## config.mk

```make
export PLATFORM = asap7
export DESIGN_NAME = reg_file_mp
export DESIGN_NICKNAME = d
export VERILOG_FILES = /design/src/rtl/reg_file_mp_pkg.sv /design/src/rtl/reg_file_rd_port.sv /design/src/rtl/reg_file_mp.sv
export SDC_FILE = /design/constraint.sdc
export NUM_CORES = 2
export LEC_CHECK = 0
export BUFFER_PORTS_ARGS = -buffer_cell BUFx2_ASAP7_75t_R
export CAP_MARGIN = 20
export CORE_AREA = 1 1 53.6 74.8
export CORNER = TC
export DETAILED_ROUTE_END_ITERATION = 10
export DIE_AREA = 0 0 54.6 75.8
export PLACE_DENSITY = 0.64
export SETUP_SLACK_MARGIN = 2.0
export SLEW_MARGIN = 20
export SYNTH_ARGS = -nofsm -noshare
export SYNTH_HDL_FRONTEND = slang
export SYNTH_SLANG_ARGS = --single-unit
```

## constraint.sdc

```tcl
# times in ps, capacitances in fF
create_clock -name clk -period 380 [get_ports clk]
set_input_delay 19 -clock clk [delete_from_list [all_inputs] [get_ports clk]]
set_output_delay 19 -clock clk [all_outputs]
set_load 1 [all_outputs]
```

## src/rtl/reg_file_mp_pkg.sv

```systemverilog
// reg_file_mp_pkg: shared defaults for the multi-port register file
package reg_file_mp_pkg;
  localparam int DATA_W_DEF = 32;
  localparam int ADDR_W_DEF = 5;
  localparam int TAG_W_DEF = 4;
  localparam int NUM_RD_DEF = 2;
  localparam int NUM_WR_DEF = 2;
  localparam int NUM_REGS_DEF = 2 ** ADDR_W_DEF;
  localparam int ZERO_REG = 0;
endpackage

```

## src/rtl/reg_file_rd_port.sv

```systemverilog
// reg_file_rd_port: one read port with write bypass and scoreboard view
module reg_file_rd_port
  import reg_file_mp_pkg::*;
#(
  parameter int DATA_W = DATA_W_DEF,
  parameter int ADDR_W = ADDR_W_DEF,
  parameter int TAG_W = TAG_W_DEF,
  parameter int NUM_WR = NUM_WR_DEF
) (
  input  logic                     rst,
  input  logic                     en,
  input  logic [ADDR_W-1:0]        addr,
  input  logic [DATA_W-1:0]        st_data,
  input  logic                     st_busy,
  input  logic [TAG_W-1:0]         st_tag,
  input  logic [NUM_WR-1:0]        wr_en,
  input  logic [NUM_WR*ADDR_W-1:0] wr_addr,
  input  logic [NUM_WR*DATA_W-1:0] wr_data,
  input  logic [NUM_WR*TAG_W-1:0]  wr_tag,
  output logic [DATA_W-1:0]        data,
  output logic                     busy,
  output logic [TAG_W-1:0]         tag
);
  logic              hit, valid;
  logic [DATA_W-1:0] hit_data;
  logic [TAG_W-1:0]  hit_tag;
  // highest-index matching write wins the bypass; outputs are zero in reset
  always_comb begin
    hit = 1'b0;
    hit_data = '0;
    hit_tag = '0;
    for (int p = 0; p < NUM_WR; p++)
      if (wr_en[p] && wr_addr[p*ADDR_W +: ADDR_W] == addr) begin
        hit = 1'b1;
        hit_data = wr_data[p*DATA_W +: DATA_W];
        hit_tag = wr_tag[p*TAG_W +: TAG_W];
      end
    valid = rst && en && addr != ADDR_W'(ZERO_REG);
    data = !valid ? '0 : hit ? hit_data : st_data;
    busy = valid && st_busy && !(hit && hit_tag == st_tag);
    tag = valid ? st_tag : '0;
  end
endmodule

```

## src/rtl/reg_file_mp.sv

```systemverilog
// reg_file_mp: multi-port register file with busy/tag scoreboard
module reg_file_mp
  import reg_file_mp_pkg::*;
#(
  parameter int DATA_W = DATA_W_DEF,
  parameter int ADDR_W = ADDR_W_DEF,
  parameter int NUM_RD = NUM_RD_DEF,
  parameter int NUM_WR = NUM_WR_DEF,
  parameter int TAG_W = TAG_W_DEF
) (
  input  logic                     clk,
  input  logic                     rst,
  input  logic [NUM_RD-1:0]        rd_en,
  input  logic [NUM_RD*ADDR_W-1:0] rd_addr,
  output logic [NUM_RD*DATA_W-1:0] rd_data,
  output logic [NUM_RD-1:0]        rd_busy,
  output logic [NUM_RD*TAG_W-1:0]  rd_tag,
  input  logic [NUM_WR-1:0]        wr_en,
  input  logic [NUM_WR*ADDR_W-1:0] wr_addr,
  input  logic [NUM_WR*DATA_W-1:0] wr_data,
  input  logic [NUM_WR*TAG_W-1:0]  wr_tag,
  input  logic                     iss_en,
  input  logic [ADDR_W-1:0]        iss_addr,
  input  logic [TAG_W-1:0]         iss_tag,
  input  logic                     flush
);
  localparam int NREG = 2 ** ADDR_W;
  logic [DATA_W-1:0] regs [NREG];
  logic [TAG_W-1:0]  tags [NREG];
  logic [NREG-1:0]   busy;
  logic [NREG-1:0]   wv;
  logic [DATA_W-1:0] wd [NREG];
  logic [TAG_W-1:0]  wt [NREG];
  // per-register winning write (highest port index)
  always_comb begin
    for (int r = 0; r < NREG; r++) begin
      wv[r] = 1'b0;
      wd[r] = '0;
      wt[r] = '0;
      for (int p = 0; p < NUM_WR; p++)
        if (wr_en[p] && wr_addr[p*ADDR_W +: ADDR_W] == ADDR_W'(r)) begin
          wv[r] = 1'b1;
          wd[r] = wr_data[p*DATA_W +: DATA_W];
          wt[r] = wr_tag[p*TAG_W +: TAG_W];
        end
    end
  end
  // storage and scoreboard: issue beats flush beats tag-matched clear
  always_ff @(posedge clk or negedge rst) begin
    if (!rst) begin
      busy <= '0;
      for (int r = 0; r < NREG; r++) begin
        regs[r] <= '0;
        tags[r] <= '0;
      end
    end else begin
      for (int r = 0; r < NREG; r++)
        if (r != ZERO_REG) begin
          if (wv[r]) regs[r] <= wd[r];
          if (iss_en && iss_addr == ADDR_W'(r)) begin
            busy[r] <= 1'b1;
            tags[r] <= iss_tag;
          end else if (flush || (wv[r] && busy[r] && wt[r] == tags[r]))
            busy[r] <= 1'b0;
        end
    end
  end
  for (genvar i = 0; i < NUM_RD; i++) begin : g_rd
    logic [ADDR_W-1:0] a;
    assign a = rd_addr[i*ADDR_W +: ADDR_W];
    reg_file_rd_port #(
      .DATA_W(DATA_W), .ADDR_W(ADDR_W), .TAG_W(TAG_W), .NUM_WR(NUM_WR)
    ) u_rd (
      .rst(rst),
      .en(rd_en[i]),
      .addr(a),
      .st_data(regs[a]),
      .st_busy(busy[a]),
      .st_tag(tags[a]),
      .wr_en(wr_en),
      .wr_addr(wr_addr),
      .wr_data(wr_data),
      .wr_tag(wr_tag),
      .data(rd_data[i*DATA_W +: DATA_W]),
      .busy(rd_busy[i]),
      .tag(rd_tag[i*TAG_W +: TAG_W])
    );
  end
endmodule

```

## asap7_excerpts/config.mk

```make
# Some lines of asap7/config.mk
# The design's config.mk overrides what is set with ?=.
export DONT_USE_CELLS          = *x1p*_ASAP7* *xp*_ASAP7*
export DONT_USE_CELLS          += SDF* ICG*
export PLACE_DENSITY ?= 0.60
export MIN_ROUTING_LAYER       ?= M2
export MIN_CLK_ROUTING_LAYER   ?= M4
export MAX_ROUTING_LAYER       ?= M7
```

## asap7_excerpts/tech.lef

```lef
# Some lines of asap7/lef/asap7_tech_1x_201209.lef
LAYER M1
  TYPE ROUTING ;
  DIRECTION VERTICAL ;
  PITCH 0.036 ;
  WIDTH 0.018 ;
END M1
LAYER M2
  TYPE ROUTING ;
  DIRECTION HORIZONTAL ;
  WIDTH 0.018 ;
  PITCH 0.045 0.036 ;
END M2
LAYER M3
  TYPE ROUTING ;
  DIRECTION VERTICAL ;
  PITCH 0.036 ;
  WIDTH 0.018 ;
END M3
LAYER M4
  TYPE ROUTING ;
  DIRECTION HORIZONTAL ;
  PITCH 0.048 ;
  WIDTH 0.024 ;
END M4
LAYER M5
  TYPE ROUTING ;
  DIRECTION VERTICAL ;
  PITCH 0.048 ;
  WIDTH 0.024 ;
END M5
LAYER M6
  TYPE ROUTING ;
  DIRECTION HORIZONTAL ;
  PITCH 0.064 ;
  WIDTH 0.032 ;
END M6
LAYER M7
  TYPE ROUTING ;
  DIRECTION VERTICAL ;
  PITCH 0.064 ;
  WIDTH 0.032 ;
  TYPE ROUTING ;
  DIRECTION VERTICAL ;
END M7
# Some lines of asap7/lef/asap7sc7p5t_28_R_1x_220121a.lef
SITE asap7sc7p5t
  CLASS CORE ;
  SIZE 0.054 BY 0.270 ;
END asap7sc7p5t
```

## asap7_excerpts/setRC.tcl

```tcl
# Some lines of asap7/setRC.tcl
# Resistance in kohm and capacitance in fF, per um of wire. Final timing uses extracted values instead.
set_layer_rc -layer M2 -resistance 4.62311E-02 -capacitance 1.84542E-01
set_layer_rc -layer M3 -resistance 3.63251E-02 -capacitance 1.53955E-01
set_layer_rc -layer M4 -resistance 2.03083E-02 -capacitance 1.89434E-01
set_layer_rc -layer M5 -resistance 1.93005E-02 -capacitance 1.71593E-01
set_layer_rc -layer M6 -resistance 1.18619E-02 -capacitance 1.76146E-01
set_layer_rc -layer M7 -resistance 1.25311E-02 -capacitance 1.47030E-01
set_wire_rc -signal -resistance 3.23151E-02 -capacitance 1.73323E-01
set_wire_rc -clock -resistance 5.13971E-02 -capacitance 1.44549E-01
```

## asap7_excerpts/cells.lib

```liberty
/* Parts of the Liberty data used for synthesis and timing (excerpt, values as in the source).
   Cells: for some kinds of gate, the type with the most total area after synthesis. Some cells of
   the worst setup path after layout are included. Delay tables are given for some arcs of that
   path. The other tables are samples, cut to their first index points. Units and nominal
   conditions, the same in each file, are given once. Everything else is left out. */
/* asap7/lib/NLDM/asap7sc7p5t_INVBUF_RVT_TT_nldm_220122.lib.gz */
library (asap7sc7p5t_INVBUF_RVT_TT_nldm_211120) {
  delay_model : table_lookup;
  capacitive_load_unit (1,ff);
  leakage_power_unit : "1pW";
  time_unit : "1ps";
  voltage_unit : "1V";
  nom_temperature : 25;
  nom_voltage : 0.7;
  operating_conditions (PVT_0P7V_25C) {
    process : 1;
    temperature : 25;
    voltage : 0.7;
  }
  lu_table_template (delay_template_7x7_x1) {
    variable_1 : input_net_transition;
    variable_2 : total_output_net_capacitance;
  }
  cell (BUFx2_ASAP7_75t_R) {
    area : 0.0729;
    leakage_power () {
      value : 136.426;
    }
    pin (Y) {
      direction : output;
      function : "A";
    }
    pin (A) {
      direction : input;
      capacitance : 0.534279;
    }
  }
  cell (BUFx3_ASAP7_75t_R) {
    area : 0.08748;
    pin (Y) {
      direction : output;
      function : "A";
      timing () {
        related_pin : "A";
        timing_sense : positive_unate;
        timing_type : combinational;
        cell_fall (delay_template_7x7_x1) {
          index_1 ("5, 10, 20, 40, 80, 160, 320");
          index_2 ("1.44, 2.88, 5.76, 11.52, 23.04, 46.08, 92.16");
          values ( \
            "16.6395, 18.8667, 22.6254, 29.2754, 41.9648, 67.0208, 116.975", \
            "18.3329, 20.5664, 24.3236, 30.9962, 43.6936, 68.7655, 118.733", \
            "22.0225, 24.2364, 27.9728, 34.4761, 47.1618, 72.2073, 122.171", \
            "28.2286, 30.5576, 34.4179, 41.1153, 53.6814, 78.6843, 128.637", \
            "36.802, 39.3076, 43.3931, 50.3196, 63.009, 88.0221, 137.98", \
            "48.5232, 51.374, 55.7983, 62.9923, 75.8811, 100.929, 150.946", \
            "64.3952, 67.6884, 72.6856, 80.5673, 93.6845, 118.575, 168.232" \
          );
        }
      }
    }
    pin (A) {
      direction : input;
      capacitance : 0.62959;
    }
  }
  cell (INVx1_ASAP7_75t_R) {
    area : 0.04374;
    leakage_power () {
      value : 51.1588;
    }
    pin (Y) {
      direction : output;
      function : "!A";
    }
    pin (A) {
      direction : input;
      capacitance : 0.619928;
    }
  }
}
/* asap7/lib/NLDM/asap7sc7p5t_OA_RVT_TT_nldm_211120.lib.gz */
library (asap7sc7p5t_OA_RVT_TT_nldm_211120) {
  power_lut_template (power_template_7x7_x1) {
    variable_1 : input_transition_time;
    variable_2 : total_output_net_capacitance;
  }
  cell (OA211x2_ASAP7_75t_R) {
    area : 0.11664;
    leakage_power () {
      value : 158.446;
    }
    pin (Y) {
      direction : output;
      function : "(A1 * B * C) + (A2 * B * C)";
      internal_power () {
        related_pin : "C";
        when : "(!A1 * A2 * B)";
        rise_power (power_template_7x7_x1) {
          index_1 ("5, 10, 20");
          index_2 ("1.44, 2.88, 5.76");
          values ( \
            "0.182451, 0.188444, 0.196101", \
            "0.18054, 0.186668, 0.194851", \
            "0.179179, 0.184837, 0.192528" \
          );
        }
      }
    }
    pin (A1) {
      direction : input;
      capacitance : 0.488092;
    }
    pin (A2) {
      direction : input;
      capacitance : 0.516908;
    }
    pin (B) {
      direction : input;
      capacitance : 0.393812;
    }
    pin (C) {
      direction : input;
      capacitance : 0.404454;
    }
  }
}
/* asap7/lib/NLDM/asap7sc7p5t_SEQ_RVT_TT_nldm_220123.lib */
library (asap7sc7p5t_SEQ_RVT_TT_nldm_220123) {
  lu_table_template (delay_template_7x7) {
    variable_1 : input_net_transition;
    variable_2 : total_output_net_capacitance;
  }
  power_lut_template (passive_power_template_7x1) {
    variable_1 : input_transition_time;
  }
  cell (DFFASRHQNx1_ASAP7_75t_R) {
    area : 0.37908;
    leakage_power () {
      value : 288.555;
    }
    pin (QN) {
      direction : output;
      function : "IQN";
      timing () {
        related_pin : "CLK";
        timing_sense : non_unate;
        timing_type : rising_edge;
        cell_rise (delay_template_7x7) {
          index_1 ("5, 10, 20, 40, 80, 160, 320");
          index_2 ("0.72, 1.44, 2.88, 5.76, 11.52, 23.04, 46.08");
          values ( \
            "51.286, 56.4726, 65.0016, 79.1087, 103.387, 149.391, 240.437", \
            "53.0107, 58.1956, 66.7304, 80.8384, 105.117, 151.12, 242.151", \
            "56.3661, 61.5683, 70.0939, 84.197, 108.496, 154.343, 245.679", \
            "61.9452, 67.1315, 75.668, 89.7751, 114.05, 160.054, 251.087", \
            "69.8395, 75.034, 83.5705, 97.6775, 121.97, 167.944, 259.157", \
            "80.5917, 85.7686, 94.3048, 108.414, 132.658, 178.637, 269.669", \
            "94.6007, 99.7828, 108.309, 122.414, 146.703, 192.672, 283.54" \
          );
        }
      }
    }
    pin (CLK) {
      direction : input;
      capacitance : 0.462899;
      internal_power () {
        when : "(!D * !RESETN * !SETN * !QN)";
        rise_power (passive_power_template_7x1) {
          index_1 ("5, 10, 20");
          values ( \
            "0.267014, 0.264108, 0.259228" \
          );
        }
      }
    }
    pin (D) {
      direction : input;
      capacitance : 0.561679;
    }
    pin (RESETN) {
      direction : input;
      capacitance : 0.73979;
    }
    pin (SETN) {
      direction : input;
      capacitance : 1.07945;
    }
    ff (IQN,IQNN) {
      clear : "!SETN";
      clocked_on : "CLK";
      next_state : "!D";
      preset : "!RESETN";
    }
  }
}
/* asap7/lib/NLDM/asap7sc7p5t_SIMPLE_RVT_TT_nldm_211120.lib.gz */
library (asap7sc7p5t_SIMPLE_RVT_TT_nldm_211120) {
  cell (NAND2x1_ASAP7_75t_R) {
    area : 0.08748;
    leakage_power () {
      value : 91.2355;
    }
    pin (Y) {
      direction : output;
      function : "(!A) + (!B)";
    }
    pin (A) {
      direction : input;
      capacitance : 0.990183;
    }
    pin (B) {
      direction : input;
      capacitance : 0.990331;
    }
  }
}
```

After elaboration in Yosys (flattened, before gate mapping)
Index checks and enable logic that the tools add are counted.
{ "totals": {"reg_bits": 1147, "input_bits": 109, "out_inout_bits": 74, "word_cells": 746} }
{ "classes": {"magnitude_cmp": 4, "eq_ne": 130, "n_mux": 282, "n_bitwise": 2, "reduce_logical": 235} }
{ "ops": {"columns": ["op", "n"], "rows": [
  ["2-to-1 mux 32 bit", 74],
  ["binary-select mux 32 bit (select 5 bit)", 2],
  ["2-to-1 mux 4 bit", 72],
  ["== test 5 bit (second input constant)", 48],
  ["logical AND 1 bit", 169],
  ["== test 4 bit", 33],
  ["2-to-1 mux 1 bit", 130],
  ["== test 5 x 4 -> 1 bit (second input constant)", 24],
  ["nonzero test 2 bit", 31],
  ["== test 5 x 3 -> 1 bit (second input constant)", 12],
  ["binary-select mux 4 bit (select 5 bit)", 2],
  ["logical OR 1 bit", 31],
  ["== test 5 x 2 -> 1 bit (second input constant)", 6],
  ["== test 5 bit", 4],
  ["== test 5 x 1 -> 1 bit (second input constant)", 3],
  ["greater-or-equal comparator 6 bit (second input constant)", 2],
  ["< comparator 5 x 6 -> 1 bit (second input constant)", 2],
  ["NOT 5 -> 6 bit", 2],
  ["binary-select mux 1 bit (select 5 bit)", 2],
  ["nonzero test 5 bit", 2],
  ["zero test 1 bit", 2]
]} }

Logic depth before layout (Yosys ltp)
{ "logic_depth": {"depth_word": 9, "mapped_depth": 13, "depth_no_buf": 8} }

Cells and area by module
Synthesis repeated with hierarchy kept, for this count alone.
{ "hier_totals": {"cells_unflattened": 11279, "hier_area_um2": 1369.733} }
{ "by_module_without_submodules": {"columns": ["mod", "instances", "cells_each", "area_per_inst_um2", "seq_area_each_um2"], "rows": [
  ["reg_file_mp", 1, 10871, 1329.754, 434.805],
  ["reg_file_rd_port", 2, 204, 19.989, 0.000]
]} }

Least setup slack after synthesis
Ideal clock, no wire load.
{ "synth_timing": {"path_type": "input port to output port", "start": "in rd_addr[1]", "end": "out rd_busy[0]", "t_arrival_ps": 314.7, "required_ps": 361.0, "slack_ps": 46.3, "stages": 11, "cell_sequence": "BUFx6f BUFx6f BUFx2 OA211x2 OA33x2 AO21x1 NAND2x1 XNOR2x2 OR4x1 OA21x2 BUFx2"} }
{ "synth_between": {"elab_chain_len": 8, "elab_cells_between_ends": 21, "cone_classes": "3 x eq/ne; 9 x mux; 1 x bitwise; 8 x reduce/logical"} }
{ "synth_rtl": {"columns": ["element", "line_no", "rtl"], "rows": [
  ["start, declared", "reg_file_mp.sv:14", "input logic [NUM_RD*ADDR_W-1:0] rd_addr,"],
  ["NOT 5 -> 6 bit (not written as such) or == test 5 bit (tied branches)", "reg_file_mp.sv:79, reg_file_rd_port.sv:33", null],
  ["binary-select mux 4 bit (select 5 bit) or logical AND 1 bit (tied branches)", "reg_file_mp.sv:79, reg_file_rd_port.sv:33", null],
  ["2-to-1 mux 4 bit (on tied branches) (2 in a row)", "reg_file_mp.sv:79, reg_file_rd_port.sv:33", null],
  ["== test 4 bit", "reg_file_rd_port.sv:40", "busy = valid && st_busy && !(hit && hit_tag == st_tag);"],
  ["logical AND 1 bit", "reg_file_rd_port.sv:40", null],
  ["zero test 1 bit", "reg_file_rd_port.sv:40", null],
  ["logical AND 1 bit *", "reg_file_rd_port.sv:40", null],
  ["end, declared", "reg_file_mp.sv:16", "output logic [NUM_RD-1:0] rd_busy,"]
]} }
Mark *: on every way between the ends. The rest lies on a longest branch, timed or not. The select of a mux whose other input is x is not followed.

Final worst setup path
{ "layout_timing": {"start": "reg tags[48] in the netlist's numbering", "end": "out rd_busy[1]"} }
{ "layout_between": {"elab_chain_len": 7} }
{ "layout_rtl": {"columns": ["element", "line_no", "rtl"], "rows": [
  ["start, declared", "reg_file_mp.sv:29", "logic [TAG_W-1:0] tags [NREG];"],
  ["start signal, assigned by index", "reg_file_mp.sv:62", "tags[r] <= iss_tag;"],
  ["binary-select mux 4 bit (select 5 bit)", "reg_file_mp.sv:79", ".st_tag(tags[a]),"],
  ["2-to-1 mux 4 bit (not written as such) (2 in a row)", "reg_file_mp.sv:79", null],
  ["== test 4 bit", "reg_file_rd_port.sv:40", null],
  ["logical AND 1 bit", "reg_file_rd_port.sv:40", null],
  ["zero test 1 bit", "reg_file_rd_port.sv:40", null],
  ["logical AND 1 bit", "reg_file_rd_port.sv:40", null]
]} }
Every way passes these cells. The select of a mux whose other input is x is not followed.

Cells and area after synthesis, for the excerpt's cell types
{ "synth_cells_by_type": {"columns": ["cell_type", "n", "total_area_um2"], "rows": [
  ["DFFASRHQNx1", 1147, 434.805],
  ["OA211x2", 1762, 205.520],
  ["NAND2x1", 1820, 159.214],
  ["BUFx2", 1152, 83.981],
  ["INVx1", 1407, 61.542],
  ["BUFx3", 87, 7.611],
  ["types not in the excerpt (38)", 3837, 394.666],
  ["total", 11212, 1347.338]
]} }

Cell delays on the worst setup path of the routed design
Loads are pin plus wire capacitance. Wire resistance can move a delay away from a plain table lookup.
{ "layout_path_start": {"path_type": "flip-flop to output port", "launch_clk_at_ps": 115.4} }
{ "layout_path_arcs": {"columns": ["cell_type", "pins", "edges", "wire_delay_in_ps", "input_transition_ps", "load_fF", "cell_delay_ps"], "rows": [
  ["DFFASRHQNx1", "CLK->QN", "rise->rise", 0.0, 26.7, 3.66, 75.6],
  ["NAND2x1", "A->Y", "rise->fall", 0.3, 46.9, 0.52, 12.8],
  ["OA211x2", "B->Y", "fall->fall", 0.0, 13.2, 0.68, 35.8],
  ["OR3x1", "C->Y", "fall->fall", 0.1, 12.8, 2.23, 36.2],
  ["AO21x1", "A1->Y", "fall->fall", 0.7, 23.1, 1.71, 29.2],
  ["OA211x2", "B->Y", "fall->fall", 0.4, 16.8, 2.37, 41.5],
  ["OA21x2", "A2->Y", "fall->fall", 0.5, 19.1, 0.64, 26.0],
  ["OR4x1", "D->Y", "fall->fall", 0.0, 8.5, 0.70, 37.2],
  ["OA21x2", "A1->Y", "fall->fall", 0.1, 13.6, 2.49, 28.3],
  ["BUFx3", "A->Y", "fall->fall", 0.8, 15.6, 1.24, 20.0]
]} }
{ "layout_path_end": {"t_arrival_ps": 461.0, "required_ps": 361.0, "slack_ps": -100.0} }

==> qor.csv <==
metric;value;unit
Core Area;0.00387;sq mm
Sink Count;1147;
PnR worst setup slack;-100;ps
number of I/O pins;183;
hold depth;3;
crit end category;output port;
main combinational cell family by area after synthesis;compound AO/OA/AOI/OAI gates;
worst hold start;wr_data[9];
Worst-Skew Late Latency;117;ps
CTS tree;done;
n_diodes;0;
crit start category;register;
first-pass GRT wire length;72.5;mm
GRT Total Usage;15.0;%
Compound-Gate Fraction of Synth Area;33.7;%
Rows;273;
Mapped Cells;11200;
Placer Congestion;0.666;
number of remaining DRC errors;0;
htree depth;2;
Slew Limit Fails;0;
max_cap viols;0;
RSZ-0062 raised after global routing;true;
failing checks;negative setup slack;
total CTS buffers;59;
switch share;33.2;%
Final Skew;11.5;ps
via/cell ratio;9.15;
Yosys top cell area share;32.3;%
Die W;54.6;um
drt pass-1 iters;8;
Hold Path End;regs[905];
XOR/XNOR share of the synthesized area;1.48;%
worst hold-check path type;input port to register;
Post-synth top flop;DFFASRHQNx1;
fmax;2080;MHz
Area Growth Syn to Fin;12.9;%
die extent in y;75.8;um
hold_ws;11.3;ps
Clock Tree Buf Depth;3;
Comb pwr share;41.0;%
Setup WS pre-CTS;-32.9;ps
synthesized-area fraction occupied by and/or/nand/nor cells;20.7;%
NumNets Final;12800;
highest fanout seen on the critical path;4;
Psw;4.88;mW
Slew @ Worst Pin;245;ps
commonest non-fill, non-tap cell in the layout;NAND2x1;
setup violators final;74;
Starting Density;34.8;%
Final period util;126;%
Hold Vio Cnt, Final;0;
Ys Warns;1;
DP Wirelength;37.7;mm
critical path, cell by cell;NAND2x1 -> OA211x2 -> OR3x1 -> AO21x1 -> OA211x2 -> OA21x2 -> OR4x1 -> OA21x2 -> BUFx3;
Post-DRT Antenna Nets;0;
most frequent cells in the layout;1,820 x NAND2x1, 1,762 x OA211x2, 1,396 x INVx1;
Port Buffer Count;182;
grt total ovfl;0;
R2R Setup Slk;131;ps
Buf/Inv on CP;1;
vias in the first global route;99700;
slowest CP cell;DFFASRHQNx1;
drt wl/cell;4.01;um
arrival time at the worst endpoint;461;ps
area leader, netlist;DFFASRHQNx1;
Yosys cell types;44;
Internal Power;9.81;mW
Power Dens Cells;9660;mW/mm^2
Max stage delay on crit path;76;ps
relative slew slack;23.4;%
synthesized cell area;0.00135;sq mm
share of cells above drive strength 1;39.6;%
power share of the clock group;21.8;%
status;complete, but fails checks;
Synth Register Bits;1147;
worst r2r path cells;5;
Pleak;1170;nW
crit-path leading delay family;compound AO/OA/AOI/OAI gates;
ranking of synthesized cells by area;DFFASRHQNx1 32%, OA211x2 15%, NAND2x1 12%;
critical path type;register to output port;
Max VDD drop;0.00708;V
Worst R2R End;busy[31];
Root Driver;BUFx16f;
WL final;54.5;mm
FF-to-FF Start;tags[2];
Flop pwr share;37.2;%
DR vias;124000;
Seq/Total Area, Yosys;32.3;%
critical path required time;361;ps
synthesized area per cell;0.120;sq um
post-synthesis adder-cell area fraction;0;%
largest net degree at the start of global routing;112;
Clock transition at path regs;27;ps
asr flop ratio synth;100;%
Filler Cells Inserted;19300;
die area;0.00414;sq mm
Detailed Route Iter0 Violations;4429;
fin crit period;480;ps
synth_stat cells, types with 4 or more instances:
cell         instances
OAI21x1             31
BUFx12f              5
DFFASRHQNx1       1147
AOI221x1             7
OR2x2               35
OA211x2           1762
AND2x4               4
INVx2                6
NAND2x2              4
AND3x1             214
BUFx4f              14
AO33x2               5
AO221x1            286
BUFx3               87
BUFx6f              15
AOI21x1             47
OR5x1                9
OA33x2               5
INVx1             1407
AND5x1              15
NOR2x1             398
XNOR2x2             99
AND4x1              40
AND2x2             188
XOR2x2              22
AO32x1              98
OR4x1               15
NAND2x1           1820
OA21x2            1205
AO222x2             15
AO21x1             546
AOI22x1              7
AO22x1              64
BUFx2             1152
OR3x1              426
through the flow:
stage | setup TNS (ps) | power, mW | utilization [%] | area (sq um) | instances
finish | -3574 | 14.7 | 39.3 | 1520 | 13600
global route | -4649 | 15.0 | 39.3 | 1520 | 13600
CTS | -4693 | 14.5 | 39.1 | 1510 | 13500
detailed placement | -1205 | 11.1 | 37.4 | 1450 | 13100
global placement | -1233 | 11.1 | 37.4 | 1450 | 13100
floorplan | 0 | 10.2 | - | 1400 | 12400
sequential cells by signal, summed over array words and instances (netlist names):
register / cells
tags: 124
busy: 31
regs: 992
power groups by stage:
| stage | Sequential, mW | Combinational, mW | Clock, mW |
|---|---|---|---|
| floorplan | 5.41 | 4.76 | 0 |
| global placement | 5.57 | 5.52 | 0 |
| detailed placement | 5.57 | 5.55 | 0 |
| CTS | 5.46 | 5.85 | 3.19 |
| global route | 5.51 | 6.21 | 3.28 |
| finish | 5.47 | 6.02 | 3.20 |
layer usage:
| metal | part of all wire (%) | track usage, % | up-vias | routed length, um |
|---|---|---|---|---|
| M1 | - | - | 40500 | - |
| M6 | 0.099 | 0.0658 | 26 | 54 |
| M4 | 16 | 4.30 | 1658 | 8550 |
| M2 | 26 | 29.7 | 69300 | 14400 |
| M3 | 50 | 32.3 | 12800 | 27500 |
| M7 | 0.26 | 0.314 | - | 143 |
| M5 | 7.1 | 6.55 | 62 | 3890 |
how the worst max path moves through the flow:
stage,from,endpoint,slack [ps],depth (start not counted)
after floorplan,rd_addr[1],rd_busy[0],46,11
after global placement,rd_addr[0],rd_busy[0],-36,12
after detailed placement,rd_addr[0],rd_data[9],-33,12
after CTS,tags[83],rd_busy[0],-116,10
after global routing,tags[83],rd_busy[0],-114,10
final,tags[48],rd_busy[1],-100,9
tightest hold or removal path: cells and delay by family:
kind                   cells  cell delay (ps)
buffers and inverters      1               54
AO/OA/AOI/OAI              2               59
area by class of cell:
class                   count  area [sq um]  share of cell area [%]
multi-input cells        7378           755                    49.6
flip-flops and latches   1147           435                    28.6
repair buffers           1576           162                    10.6
inverters                1413          62.3                    4.10
tie cells                1147          50.2                    3.30
clock buffers              82          29.3                    1.92
well taps                 821          23.9                    1.57
clock inverters            30          4.10                   0.269
kinds of logic after synthesis:
logic type / count (synthesis)
xor gates and xnor gates: 124
DFF: 1147
other: 1
and+or+nand+nor: 3170
buffers and inverters: 2686
AOI/OAI and AO/OA: 4084
what timing repair did:
action,in CTS,in global routing
setup buffers,122,58
pin swaps,307,171
hold endpoints to repair,1311,0
setup endpoints to repair,74,74
resized for setup,116,6
hold buffers,241,0
Note: power is estimated with default switching activity, not from simulation.
